===== src/rtl/lane_note_scroller_if.sv =====
// Lane note scroller bus: sequencer/player controls in, note state and score events out.
interface lane_note_scroller_if #(
    parameter int SLOTS = 4,
    parameter int Y_W   = 8
);
    logic                 frame_tick;
    logic [1:0]           note_speed;
    logic                 spawn;
    logic                 spawn_ready;
    logic                 hit_press;
    logic [SLOTS-1:0]     note_valid;
    logic [SLOTS*Y_W-1:0] note_y;
    logic [1:0]           speed_latched;
    logic                 hit_pulse;
    logic                 miss_pulse;
    logic [7:0]           miss_count;

    modport master (
        output frame_tick, note_speed, spawn, hit_press,
        input  spawn_ready, note_valid, note_y, speed_latched, hit_pulse, miss_pulse, miss_count
    );

    modport slave (
        input  frame_tick, note_speed, spawn, hit_press,
        output spawn_ready, note_valid, note_y, speed_latched, hit_pulse, miss_pulse, miss_count
    );
endinterface


===== src/rtl/lane_note_scroller.sv =====
// Per-lane falling-note engine: spawns notes at the top, moves them each frame,
// judges presses against the hit window and reports hits and misses.
module lane_note_scroller #(
    parameter int SLOTS   = 4,
    parameter int Y_W     = 8,
    parameter int STEP    = 2,
    parameter int Y_MAX   = 239,
    parameter int HIT_Y   = 200,
    parameter int HIT_WIN = 8
) (
    input logic                 clk,
    input logic                 resetn,
    lane_note_scroller_if.slave bus
);
    // Advance is done Y_W+3 bits wide so 3x speed can never wrap past Y_MAX.
    localparam int YW3 = Y_W + 3;
    // Window bounds kept as signed ints so HIT_WIN > HIT_Y cannot underflow.
    localparam int WLO = HIT_Y - HIT_WIN;
    localparam int WHI = HIT_Y + HIT_WIN;

    logic [SLOTS-1:0]          v_q, v_d;
    logic [SLOTS-1:0][Y_W-1:0] y_q, y_d;
    logic [SLOTS-1:0][YW3-1:0] y_adv;
    logic [SLOTS-1:0]          off, cand, hit_oh, hit_clr, spn_oh, miss_v;
    logic [1:0]                spd_q, spd_san;
    logic                      hit_q, miss_q, hit_any, taken;
    logic [Y_W-1:0]            best;
    logic [7:0]                mcnt_q;
    logic [3:0]                miss_n;
    logic [8:0]                msum;
    logic [YW3-1:0]            dy;

    assign spd_san = (bus.note_speed == 2'd0) ? 2'd1 : bus.note_speed;
    assign dy      = YW3'(spd_q) * YW3'(STEP);
    assign hit_clr = bus.hit_press ? hit_oh : '0;

    for (genvar g = 0; g < SLOTS; g++) begin : g_slot
        assign y_adv[g] = YW3'(y_q[g]) + dy;
        assign off[g]   = y_adv[g] > YW3'(Y_MAX);
        assign cand[g]  = v_q[g] && ($signed(32'(y_q[g])) >= WLO)
                                 && ($signed(32'(y_q[g])) <= WHI);
    end

    // Pick the hit candidate lowest on screen; strict compare keeps ties on the lowest index.
    always_comb begin
        hit_oh  = '0;
        hit_any = 1'b0;
        best    = '0;
        for (int i = 0; i < SLOTS; i++) begin
            if (cand[i] && (!hit_any || y_q[i] > best)) begin
                hit_oh    = '0;
                hit_oh[i] = 1'b1;
                hit_any   = 1'b1;
                best      = y_q[i];
            end
        end
    end

    // Spawn target: lowest slot free at the start of the cycle.
    always_comb begin
        spn_oh = '0;
        taken  = 1'b0;
        for (int i = 0; i < SLOTS; i++) begin
            if (!v_q[i] && !taken) begin
                spn_oh[i] = bus.spawn;
                taken     = 1'b1;
            end
        end
    end

    // Slot next state: hit beats advance; spawn only lands in a slot that was already empty.
    always_comb begin
        v_d    = v_q;
        y_d    = y_q;
        miss_v = '0;
        miss_n = '0;
        for (int i = 0; i < SLOTS; i++) begin
            if (hit_clr[i]) begin
                v_d[i] = 1'b0;
                y_d[i] = '0;
            end else if (v_q[i] && bus.frame_tick) begin
                if (off[i]) begin
                    v_d[i]    = 1'b0;
                    y_d[i]    = '0;
                    miss_v[i] = 1'b1;
                end else begin
                    y_d[i] = y_adv[i][Y_W-1:0];
                end
            end else if (spn_oh[i]) begin
                v_d[i] = 1'b1;
                y_d[i] = '0;
            end
            miss_n = miss_n + {3'b000, miss_v[i]};
        end
        msum = {1'b0, mcnt_q} + {5'b00000, miss_n};
    end

    // State, speed latch and one-cycle score pulses.
    always_ff @(posedge clk or negedge resetn) begin
        if (!resetn) begin
            v_q    <= '0;
            y_q    <= '0;
            spd_q  <= 2'd1;
            hit_q  <= 1'b0;
            miss_q <= 1'b0;
            mcnt_q <= '0;
        end else begin
            v_q    <= v_d;
            y_q    <= y_d;
            if (bus.frame_tick) spd_q <= spd_san;
            hit_q  <= bus.hit_press && hit_any;
            miss_q <= |miss_v;
            mcnt_q <= msum[8] ? 8'hFF : msum[7:0];
        end
    end

    assign bus.spawn_ready   = ~&v_q;
    assign bus.note_valid    = v_q;
    assign bus.note_y        = y_q;
    assign bus.speed_latched = spd_q;
    assign bus.hit_pulse     = hit_q;
    assign bus.miss_pulse    = miss_q;
    assign bus.miss_count    = mcnt_q;
endmodule


===== src/flat_wrapper.sv =====
// flat-port wrapper written by rule: the top's interface ports become plain ports
module lane_note_scroller_flat 
#(
    parameter int SLOTS   = 4,
    parameter int Y_W     = 8,
    parameter int STEP    = 2,
    parameter int Y_MAX   = 239,
    parameter int HIT_Y   = 200,
    parameter int HIT_WIN = 8
)
  (clk, resetn, bus_frame_tick, bus_note_speed, bus_spawn, bus_hit_press, bus_spawn_ready, bus_note_valid, bus_note_y, bus_speed_latched, bus_hit_pulse, bus_miss_pulse, bus_miss_count);
  lane_note_scroller_if #(.SLOTS(SLOTS), .Y_W(Y_W)) bus_i ();
  input logic clk;
  input logic resetn;
  input wire logic [$bits(bus_i.frame_tick)-1:0] bus_frame_tick;
  input wire logic [$bits(bus_i.note_speed)-1:0] bus_note_speed;
  input wire logic [$bits(bus_i.spawn)-1:0] bus_spawn;
  input wire logic [$bits(bus_i.hit_press)-1:0] bus_hit_press;
  output wire logic [$bits(bus_i.spawn_ready)-1:0] bus_spawn_ready;
  output wire logic [$bits(bus_i.note_valid)-1:0] bus_note_valid;
  output wire logic [$bits(bus_i.note_y)-1:0] bus_note_y;
  output wire logic [$bits(bus_i.speed_latched)-1:0] bus_speed_latched;
  output wire logic [$bits(bus_i.hit_pulse)-1:0] bus_hit_pulse;
  output wire logic [$bits(bus_i.miss_pulse)-1:0] bus_miss_pulse;
  output wire logic [$bits(bus_i.miss_count)-1:0] bus_miss_count;
  assign bus_i.frame_tick = bus_frame_tick;
  assign bus_i.note_speed = bus_note_speed;
  assign bus_i.spawn = bus_spawn;
  assign bus_i.hit_press = bus_hit_press;
  assign bus_spawn_ready = bus_i.spawn_ready;
  assign bus_note_valid = bus_i.note_valid;
  assign bus_note_y = bus_i.note_y;
  assign bus_speed_latched = bus_i.speed_latched;
  assign bus_hit_pulse = bus_i.hit_pulse;
  assign bus_miss_pulse = bus_i.miss_pulse;
  assign bus_miss_count = bus_i.miss_count;
  lane_note_scroller #(.SLOTS(SLOTS), .Y_W(Y_W), .STEP(STEP), .Y_MAX(Y_MAX), .HIT_Y(HIT_Y), .HIT_WIN(HIT_WIN)) u_core (.clk(clk), .resetn(resetn), .bus(bus_i));
endmodule

===== config.mk =====
export PLATFORM = ihp-sg13g2
export DESIGN_NAME = lane_note_scroller_flat
export DESIGN_NICKNAME = d
export VERILOG_FILES = /design/src/rtl/lane_note_scroller_if.sv /design/src/rtl/lane_note_scroller.sv /design/src/flat_wrapper.sv
export SDC_FILE = /design/constraint.sdc
export NUM_CORES = 1
export LEC_CHECK = 0
export ABC_AREA = 1
export BUFFER_PORTS_ARGS = -buffer_cell sg13g2_buf_2
export CORE_MARGIN = 35
export CORE_UTILIZATION = 42
export DETAILED_ROUTE_END_ITERATION = 16
export SYNTH_ARGS = -nofsm -noshare
export SYNTH_HDL_FRONTEND = slang
export SYNTH_SLANG_ARGS = --single-unit

===== constraint.sdc =====
create_clock -name clk -period 2.95 [get_ports clk]
set_clock_uncertainty 0.05 [all_clocks]
set_input_delay 0.4425 -clock clk [delete_from_list [all_inputs] [get_ports clk]]
set_output_delay 0.4425 -clock clk [all_outputs]
set_load 0.02 [all_outputs]

==> results of run 1 <==
## logic make-up after synthesis
kind of cell / synth area share, %
flops: 38.27
xor+xnor: 6.701
compound gates: 6.668
simple gates: 40.21
buf+inv: 8.022
other cells: 0.1289
## registers in the layout, summed over array words and instances, names as in the netlist
name                      count
u_core.bus.miss_count         8
u_core.bus.miss_pulse         1
u_core.bus.hit_pulse          1
u_core.bus.note_y            28
u_core.bus.speed_latched      2
u_core.bus.note_valid         4
## worst paths after layout
check	end	slack, ns	depth (start not counted)
worst max-delay path	u_core.bus.note_y[6]	0.28	32
worst min-delay path	u_core.bus.note_y[15]	0.28	2
worst max register to register	u_core.bus.note_y[6]	0.28	32
worst min register to register	u_core.bus.note_y[15]	0.28	2
max in group asynchronous	u_core.bus.note_y[31]	1.77	4
min in group asynchronous	u_core.bus.note_y[5]	0.40	1
## area by class of cell
class / instances / share of cell area (%)
inverter: 60 / 5.631
sequential: 44 / 33.64
timing repair buffer: 80 / 10.84
clock inverter: 4 / 0.3378
tie: 4 / 0.4505
multi-input combinational: 323 / 47.07
clock buffer: 9 / 2.027
## power by group
part | total [uW] | switching (uW) | internal (uW)
Clock | 253 | 137 | 116
Sequential | 1120 | 127 | 990
Combinational | 698 | 424 | 274
Total | 2070 | 688 | 1380
## synthesized netlist by cell type (all sizes together), types with 3 or more instances
| cell | n |
|---|---|
| nand3 | 58 |
| dfrbpq | 44 |
| and2 | 4 |
| nor2b | 10 |
| a21oi | 15 |
| buf | 8 |
| inv | 60 |
| nor2 | 40 |
| nor3 | 3 |
| or2 | 3 |
| o21ai | 21 |
| nand2b | 7 |
| xor2 | 7 |
| xnor2 | 19 |
| nand2 | 126 |
## tightest hold or removal path, stage by stage (launching register included)
cell and delay, ns:
dfrbpq_1 0.21, nand3_1 0.05, nand2_1 0.04
## routing by layer
metal   wire length [um]  global-route usage (%)  vias up
Metal5                48                       0        -
Metal3              5364                   7.653       42
Metal1                 -                       -     1578
Metal4               395                       0        3
Metal2              6399                   11.81     1263
## timing repair
action / in CTS / in global routing
setup buffers: 0 / 18
gates resized for setup: 2 / 14
pin swaps: 0 / 11
endpoints found under the setup margin: 6 / 33
## stage by stage
stage,setup WS (ns),area (um^2),utilization (%),hold slack [ns]
after floorplan,0.4629,5654,-,0.2971
after CTS,0.02598,6265,49.41,0.2754
after global placement,0.08348,6109,48.18,0.2577
after global routing,-0.004970,6445,50.82,0.2708
final,0.2773,6445,50.82,0.2762
after detailed placement,-0.02070,6109,48.18,0.2609
==> summary.md, run 1 <==
| Metric | Value |
|---|---|
| CTS hold repair buffers | 0 |
| Fill cells | 790 |
| P&R area growth vs syn | 14.43% |
| Most frequent CP cell | nand2_2 |
| Syn Area/Cell | 12.92 um^2 |
| CP peak stage delay | 0.24 ns |
| Period minus WS final | 2.673 ns |
| TritonCTS clock tree | done |
| Synth Warn # | 1 |
| Worst R2R Start | u_core.bus.note_y[6] |
| Initial DRT Pass Iterations | 4 |
| CP Capture Type | register |
| Setup_tns | 0 ns |
| Max Freq | 374.2 MHz |
| Worst path slowest cell | dfrbpq_1 |
| Prevailing post-synth register cell | dfrbpq_1 |
| Nets | 529 |
| Max-slew headroom | 87.51% |
| Worst Path Arrival | 2.74 ns |
| Peak supply drop | 4.544 mV |
| Die ar. | 34520 um^2 |
| Initial antenna violation count | 0 |
| Gpl congestion | 0.5039 |
| Initial Util | 44.41% |
| Global-route wire length before repair | 18730 um |
| Bufs on Longest Clock Path | 2 |
| Crit path max-delay family | simple AND/OR/NAND/NOR gates |
| Sink Count | 44 |
| Final hold vios | 0 |
| Crit Path Max Fanout | 8 |
| Final wirelength | 12210 um |
| Antenna cell count | 0 |
| Max-fanout violation count | 0 |
| Port Buf Inserts | 51 |
| Final worst-path cycle share | 90.60% |
| Seq/Total Area, Yosys | 38.27% |
| Ports | 56 |
| MaxCap Viol Count | 0 |
| Post-synth cell types | 33 |
| Die X | 185.8 um |
| Yosys reg bits | 44 |
| Worst Setup Start Kind | register |
| Standby leakage power | 0.4129 uW |
| Multi-input gate area | 3034 um^2 |
| Commonest non-fill, non-tap cell in the layout | nand2_1 |
| Max Slew Vio Count | 0 |
| Synth Cell Area | 5632 um^2 |
| Top cells by area, synth | dfrbpq_1 (38%), nand2_1 (12%), nand3_1 (9.3%), nand2_2 (7.0%), xnor2_1 (4.9%) |
| Power Dens Cells | 320.9 nW/um^2 |
| CTS H-tree depth | 3 |
| Hold path startpoint | u_core.bus.note_y[15] |
| Largest net degree at the start of global routing | 9 |
| Register area | 2168 um^2 |
| Post-route ant nets | 0 |
| Number of placed instances, taps included | 494 |
| Clock latency on the worst-skew pair | 0.24 ns |
| GR Util All Layers | 4.757% |
| Outcome | finished, final reports clean |
| Highest-count cells in the layout ignoring fill and taps | nand2_1 (90), nand3_1 (58), buf_2 (53), inv_1 (50), dfrbpq_1 (37) |
| Post-synthesis cell count | 436 |
| # Taps | 0 |
| Via total after detailed routing | 2886 |
| Iter 0 DRT Violations | 145 |
| Routed length per placed instance | 23.30 um |
| Vias per cell | 5.508 |
| Crit. Startpoint | u_core.bus.note_y[6] |
| Die height | 185.8 um |
| Crit Path Class | register to register |
| Hold Path Class | register to register |
| Worst-path clk slew | 0.04 ns |
| CP bufs+invs | 5 |
| Clock root buffer | buf_4 |
| Dominant cell type by area after synthesis | dfrbpq_1 |
| Placeable Area | 12680 um^2 |
| Synth top area share | 38.27% |
| GRT overflow | 0 |
| # setup viols final | 0 |
| Pwr Total | 2068 uW |
| Post-route insts no fill | 524 |
| DP HPWL | 9918 um |
| WP data required | 3.02 ns |
| Vias in the first global route | 2955 |
| Drc violations | 0 |
| Worst slew pin tran | 0.3132 ns |
| Layout cell share with drive strength beyond 1 | 28.05% |
| Row count | 29 |
| Num CTS Buffers | 9 |
Note: power is estimated with default switching activity, not from simulation.
==> run 2: changes to the inputs <==
--- a/config.mk
+++ b/config.mk
@@ -8,7 +8,7 @@
 export ABC_AREA = 1
 export BUFFER_PORTS_ARGS = -buffer_cell sg13g2_buf_2
 export CORE_MARGIN = 35
-export CORE_UTILIZATION = 42
+export CORE_UTILIZATION = 40
 export DETAILED_ROUTE_END_ITERATION = 16
 export SYNTH_ARGS = -nofsm -noshare
 export SYNTH_HDL_FRONTEND = slang
==> run 2 against run 1 <==
Clock power hardly changed. Largest power group unchanged. Critical path type unchanged. Setup slack worse by 0.019 ns. Via count is 0.80% higher. Combinational power is 1% higher. Critical path depth is 4 higher. Sequential power hardly changed. Core utilization is 3.1 points lower. Critical endpoint is now u_core.bus.note_y[1]. Register-to-register slack worse by 0.02 ns. Sequential share of layout area is 0.067 points higher. Power hardly changed. Routed wire length is 0.78% higher.
==> summary.md, run 2 (same netlist as run 1, synthesis figures left out) <==
| Metric | Value |
|---|---|
| TritonCTS clock tree | done |
| Max-slew headroom | 87.63% (+0.12 points) |
| Final wirelength | 12300 um (+0.78%) |
| Finished Core Util | 47.72% (-3.1 points) |
| Num CTS Buffers | 9 (unchanged) |
| GR Util All Layers | 4.520% (-0.24 points) |
| Nets | 527 (-0.38%) |
| Global-route wire length before repair | 18670 um (-0.31%) |
| # setup viols final | 0 (unchanged) |
| Outcome | finished, final reports clean |
| Switch share | 33.26% (about the same) |
| WP data required | 3.01 ns (about the same) |
| Max-fanout violation count | 0 (unchanged) |
| Die height | 188.7 um (+1.5%) |
| Gpl congestion | 0.5082 (+0.85%) |
| Die X | 188.7 um (+1.5%) |
| Metal3 wire length | 5407 um (+0.80%) |
| WL Metal2 | 6636 um (+3.7%) |
| Peak supply drop | 3.857 mV (-15%) |
| Final worst-path cycle share | 91.25% (+0.65 points) |
| Via total after detailed routing | 2909 (+0.80%) |
| Die ar. | 35590 um^2 (+3.1%) |
| Sw power | 687.7 uW (about the same) |
| Initial Util | 41.89% (-2.5 points) |
| Port Buf Inserts | 51 (unchanged) |
| Comb pwr share | 34.1% (+0.4 points) |
| Bufs on Longest Clock Path | 2 (unchanged) |
| Drc violations | 0 (unchanged) |
| Max reg flops | 28 (unchanged) |
| CP peak stage delay | 0.23 ns (about the same) |
| Row count | 30 (+3.4%) |
| # Taps | 0 (unchanged) |
| Post-route ant nets | 0 (unchanged) |
| Ports | 56 (unchanged) |
| Placeable Area | 13440 um^2 (+6.0%) |
| Most frequent CP cell | nand2_2 |
| Clock power share | 12.2% (about the same) |
| Worst-path clk slew | 0.05 ns (about the same) |
| Highest-count cells in the layout ignoring fill and taps | nand2_1 (89), nand3_1 (58), inv_1 (53), buf_2 (53), dfrbpq_1 (40) |
| CP Capture Type | register |
| Period minus WS final | 2.692 ns (+0.01926 ns) |
| Standby leakage power | 0.4605 uW (+12%) |
| Commonest non-fill, non-tap cell in the layout | nand2_1 |
| Post-route insts no fill | 522 (-0.38%) |
| Vias in the first global route | 2915 (-1.4%) |
| Pwr Total | 2068 uW (about the same) |
| Final worst slack | 0.2580 ns (-0.01926 ns) |
| Routed length per placed instance | 23.57 um (+1.2%) |
| GRT overflow | 0 (unchanged) |
| Pre-CTS WS | 0.001952 ns (+0.02265 ns) |
| Sink Count | 44 (unchanged) |
| Clock root buffer | buf_4 |
| MaxCap Viol Count | 0 (unchanged) |
| Layout cell share with drive strength beyond 1 | 27.01% (-1.0 points) |
| P&R area growth vs syn | 13.92% |
| Clock latency on the worst-skew pair | 0.23 ns (about the same) |
| Final hold vios | 0 (unchanged) |
| Largest net degree at the start of global routing | 9 (unchanged) |
| Worst Path Arrival | 2.75 ns (about the same) |
| Worst Setup Start Kind | register |
| Antenna cell count | 0 (unchanged) |
| Power Dens Cells | 322.3 nW/um^2 (+0.45%) |
| Max Slew Vio Count | 0 (unchanged) |
| Max Freq | 371.5 MHz (-0.72%) |
| Sequential share of power | 53.7% (-0.3 points) |
| Vias per cell | 5.573 (+1.2%) |
| Crit Path Max Fanout | 8 (unchanged) |
| CTS H-tree depth | 3 (unchanged) |
| DP HPWL | 9998 um (+0.80%) |
| Hold Path Class | register to register |
| Initial antenna violation count | 0 (unchanged) |
| Crit Path Class | register to register |
| Cell internal pwr | 1380 uW (about the same) |
| Fill cells | 851 (+7.7%) |
| Number of placed instances, taps included | 497 (+0.61%) |
| Initial DRT Pass Iterations | 4 (unchanged) |
| Worst slew pin tran | 0.3102 ns (-0.003034 ns) |
| Worst path slowest cell | dfrbpq_1 |
| DR WL Metal4 | 260 um (-34%) |
| Iter 0 DRT Violations | 103 (-29%) |
| CTS hold repair buffers | 0 (unchanged) |
==> run 2: cell types whose count changed in the layout (fill, tap and decap cells not counted), moves of 3 or more <==
cell      before  now
dfrbpq_2       7    4
inv_2         11    8
inv_1         50   53
dfrbpq_1      37   40
==> run 2: cell type report <==
type	instances	area (um^2)	share of cell area [%]
Timing Repair Buffer	78	676.8	10.55
Tie cell	4	29.03	0.4525
Multi-Input combinational cell	323	3037	47.34
Inverter	60	357.4	5.571
Clock buffer	9	130.6	2.036
Clock inverter	4	21.77	0.3394
Sequential cell	44	2163	33.71
==> run 2: power groups by stage <==
| stage | Sequential [uW] | Combinational (uW) | Clock (uW) |
|---|---|---|---|
| final | 1110 | 705 | 253 |
| after global placement | 1120 | 699 | 0 |
| after detailed placement | 1120 | 705 | 0 |
| after CTS | 1110 | 710 | 263 |
| after floorplan | 1160 | 411 | 0 |
| after global routing | 1130 | 789 | 284 |
==> run 2: stage by stage <==
| step | area, um^2 | hold WS (ns) | TNS [ns] |
|---|---|---|---|
| global placement | 6131 | 0.2571 | 0 |
| finish | 6416 | 0.2703 | 0 |
| CTS | 6285 | 0.2728 | 0 |
| detailed placement | 6131 | 0.2578 | 0 |
| global route | 6416 | 0.2802 | -0.01908 |
| floorplan | 5654 | 0.2971 | 0 |
==> run 2: critical path: cells and delay by family, from the launching register on <==
kind            cells  cell delay [ns]
simple gates       32             1.87
compound gates      1             0.16
flops               1             0.23
buf+inv             3             0.26
==> run 2: path summary, 6_finish.rpt <==
check                                    startpoint                  endpoint  depth (start not counted)  slack (ns)
max in group asynchronous                    resetn     u_core.bus.note_y[26]                          3        1.92
min in group asynchronous                    resetn      u_core.bus.note_y[5]                          1        0.42
hold / removal             u_core.bus.miss_count[6]  u_core.bus.miss_count[6]                          2        0.27
setup reg to reg               u_core.bus.note_y[1]      u_core.bus.note_y[1]                         36        0.26
setup / recovery               u_core.bus.note_y[1]      u_core.bus.note_y[1]                         36        0.26
hold reg to reg            u_core.bus.miss_count[6]  u_core.bus.miss_count[6]                          2        0.27
==> run 2: timing repair <==
| item | CTS | global route |
|---|---|---|
| setup buffers | 0 | 13 |
| pin swaps | 0 | 8 |
| endpoints found under the setup margin | 2 | 25 |
| gates resized for setup | 1 | 10 |
==> run 2: metal layers <==
| layer | up-vias | global-route usage [%] | share of wire, % |
|---|---|---|---|
| Metal1 | 1568 | - | - |
| Metal2 | 1291 | 11.07 | 54 |
| Metal3 | 50 | 7.358 | 44 |
| Metal4 | 0 | 0 | 2.1 |
| Metal5 | - | 0 | 0 |
==> run 3: changes to the inputs <==
--- a/config.mk
+++ b/config.mk
@@ -10,6 +10,7 @@
 export CORE_MARGIN = 35
 export CORE_UTILIZATION = 40
 export DETAILED_ROUTE_END_ITERATION = 16
+export MAX_ROUTING_LAYER = Metal4
 export SYNTH_ARGS = -nofsm -noshare
 export SYNTH_HDL_FRONTEND = slang
 export SYNTH_SLANG_ARGS = --single-unit
==> constraint.sdc (replaced) <==
create_clock -name clk -period 2.8 [get_ports clk]
set_clock_uncertainty 0.05 [all_clocks]
set_input_delay 0.42 -clock clk [delete_from_list [all_inputs] [get_ports clk]]
set_output_delay 0.42 -clock clk [all_outputs]
set_load 0.02 [all_outputs]
==> run 3 against run 2 <==
Core utilization increased by 2.8 points. Flip-flop and latch count stayed put. Clock power grew 6%. Highest routed layer unchanged. Sequential power increased by 4%. Hold slack got worse by 0.0055 ns. Critical path type unchanged.
==> summary.md, run 3 (same netlist as run 1, synthesis figures left out) <==
| Metric | Value |
|---|---|
| Crit. Startpoint | u_core.bus.note_y[5] |
| Worst slew pin tran | 0.3759 ns (+0.06575 ns) |
| Vias per cell | 5.529 (-0.79%) |
| Via total after detailed routing | 3074 (+5.7%) |
| Finished Core Util | 50.49% (+2.8 points) |
| Vias in the first global route | 3036 (+4.2%) |
| Highest-count cells in the layout ignoring fill and taps | nand2_1 (73), nand3_1 (58), buf_2 (57), nand2_2 (53) |
| Max reg flops | 28 (unchanged) |
| P&R area growth vs syn | 20.52% |
| # Taps | 0 (unchanged) |
| Power Dens Cells | 331.3 nW/um^2 (+2.8%) |
| Cell area after layout | 6788 um^2 (+5.8%) |
| Most frequent CP cell | nand2_2 |
| Reg2reg end | u_core.bus.note_y[18] |
| Row count | 30 (unchanged) |
| Die X | 188.7 um (unchanged) |
| Area after DPL | 6189 um^2 (+0.95%) |
| Pwr Total | 2248 uW (+8.7%) |
| Placeable Area | 13440 um^2 (unchanged) |
| WP data required | 2.87 ns (-0.14 ns) |
| Nets | 561 (+6.5%) |
| Worst R2R Start | u_core.bus.note_y[5] |
| Sink Count | 44 (unchanged) |
| Max-fanout violation count | 0 (unchanged) |
| Largest net degree at the start of global routing | 9 (unchanged) |
| Die ar. | 35590 um^2 (unchanged) |
| Num CTS Buffers | 9 (unchanged) |
| MaxCap Viol Count | 0 (unchanged) |
| Sequential share of power | 51.1% (-2.6 points) |
| Initial DRT Pass Iterations | 4 (unchanged) |
| Layout cell share with drive strength beyond 1 | 31.12% (+4.1 points) |
| Setup_tns | 0 ns (unchanged) |
| CTS H-tree depth | 3 (unchanged) |
| Initial antenna violation count | 0 (unchanged) |
| WHS Path Cells | 2 (unchanged) |
| Clock latency on the worst-skew pair | 0.24 ns (about the same) |
| Worst Setup Start Kind | register |
| Final hold vios | 0 (unchanged) |
| Max Freq | 370.4 MHz (-0.29%) |
| Final wirelength | 12880 um (+4.7%) |
| TritonCTS clock tree | done |
| Global-route wire length before repair | 19380 um (+3.8%) |
| Comb pwr share | 37.0% (+2.9 points) |
| DP HPWL | 10050 um (+0.50%) |
| Hold path startpoint | u_core.bus.note_y[1] |
| Sw power | 760.2 uW (+11%) |
| Standby leakage power | 0.4387 uW (-4.7%) |
| CP Capture Type | register |
| Crit Path Max Fanout | 6 (-2) |
| Hold Path Class | register to register |
| Worst Hold End | u_core.bus.note_y[1] |
| GR Util All Layers | 6.471% (+2.0 points) |
| Final worst-path cycle share | 96.42% (+5.2 points) |
| GRT overflow | 0 (unchanged) |
| CP peak stage delay | 0.20 ns (-0.03 ns) |
| Max Slew Vio Count | 0 (unchanged) |
| # setup viols final | 0 (unchanged) |
| Commonest non-fill, non-tap cell in the layout | nand2_1 |
| Antenna cell count | 0 (unchanged) |
| Reg2reg setup slack | 0.10 ns (-0.16 ns) |
| Worst-path clk slew | 0.05 ns (about the same) |
| Port Buf Inserts | 51 (unchanged) |
| Crit Path Class | register to register |
| Initial Util | 41.89% (unchanged) |
| Die height | 188.7 um (unchanged) |
| Post-route ant nets | 0 (unchanged) |
| Drc violations | 0 (unchanged) |
| Worst path slowest cell | dfrbpq_2 |
| Period minus WS final | 2.700 ns (+0.007913 ns) |
| Worst Path Arrival | 2.77 ns (+0.02 ns) |
| Clock power share | 11.9% (-0.3 points) |
| Cell internal pwr | 1488 uW (+7.8%) |
| Clock root buffer | buf_4 |
| R2R cell count | 37 (+2.8%) |
| Outcome | finished, final reports clean |
| Routed length per placed instance | 23.16 um (-1.7%) |
| Switch share | 33.81% (+0.55 points) |
| Unrepaired setup endpoints after global routing | true |
| Ports | 56 (unchanged) |
| Peak supply drop | 5.554 mV (+44%) |
| Gpl congestion | 0.6158 (+21%) |
| Bufs on Longest Clock Path | 2 (unchanged) |
| Iter 0 DRT Violations | 106 (+2.9%) |
| Max-slew headroom | 85.01% (-2.6 points) |
## run 3: cell types whose count changed in the layout (fill, tap and decap cells not counted), sizes merged
cell / change
buf: +34
## run 3: how the worst max path moves through the flow
stage | endpoint | cells after the start | slack, ns
3_5_place_dp | u_core.bus.miss_count[4] | 24 | -0.11
4_1_cts | u_core.bus.miss_count[0] | 24 | 0.007
6_report | u_core.bus.note_y[18] | 37 | 0.10
5_1_grt | u_core.bus.note_y[19] | 38 | -0.15
3_3_place_gp | u_core.bus.miss_count[4] | 24 | -0.03
2_1_floorplan | u_core.bus.miss_count[4] | 23 | 0.31
## run 3: layout make-up
type	count	area (um^2)
Fill cell	846	6657
Multi-Input combinational cell	323	3115
Sequential cell	44	2168
Timing Repair Buffer	112	954.4
Inverter	60	368.3
Clock buffer	9	130.6
Tie cell	4	29.03
Clock inverter	4	21.77
## run 3: timing repair
action	4_1_cts	5_1_grt
setup buffers	3	37
hold buffers	0	0
gates resized for setup	3	43
setup endpoints to repair	8	40
pin swaps	4	14
## run 3: critical path: cells and delay by family (launching register included)
| kind | cells | cell delay [ns] |
|---|---|---|
| buffers and inverters | 4 | 0.26 |
| flip-flops | 1 | 0.20 |
| AO/OA/AOI/OAI | 2 | 0.19 |
| AND/OR/NAND/NOR | 31 | 1.90 |
## run 3: through the flow
step,worst slack (ns),cells,hold slack (ns)
after detailed placement,-0.1080,504,0.2643
final,0.1001,556,0.2647
after floorplan,0.3129,439,0.2971
after global placement,-0.03407,504,0.2554
after CTS,0.007447,520,0.2736
after global routing,-0.1460,556,0.2560
## run 3: layer usage
layer / global-route usage, % / routed length [um]
Metal5: - / 0
Metal4: 0 / 198
Metal3: 7.397 / 5581
Metal2: 11.78 / 7099
## run 3: power by group through the flow
stage / clock, uW / sequential [uW] / combinational, uW
finish: 267 / 1150 / 831
global route: 293 / 1170 / 932
CTS: 275 / 1150 / 786
detailed placement: 0 / 1160 / 777
global placement: 0 / 1160 / 771
floorplan: 0 / 1220 / 433
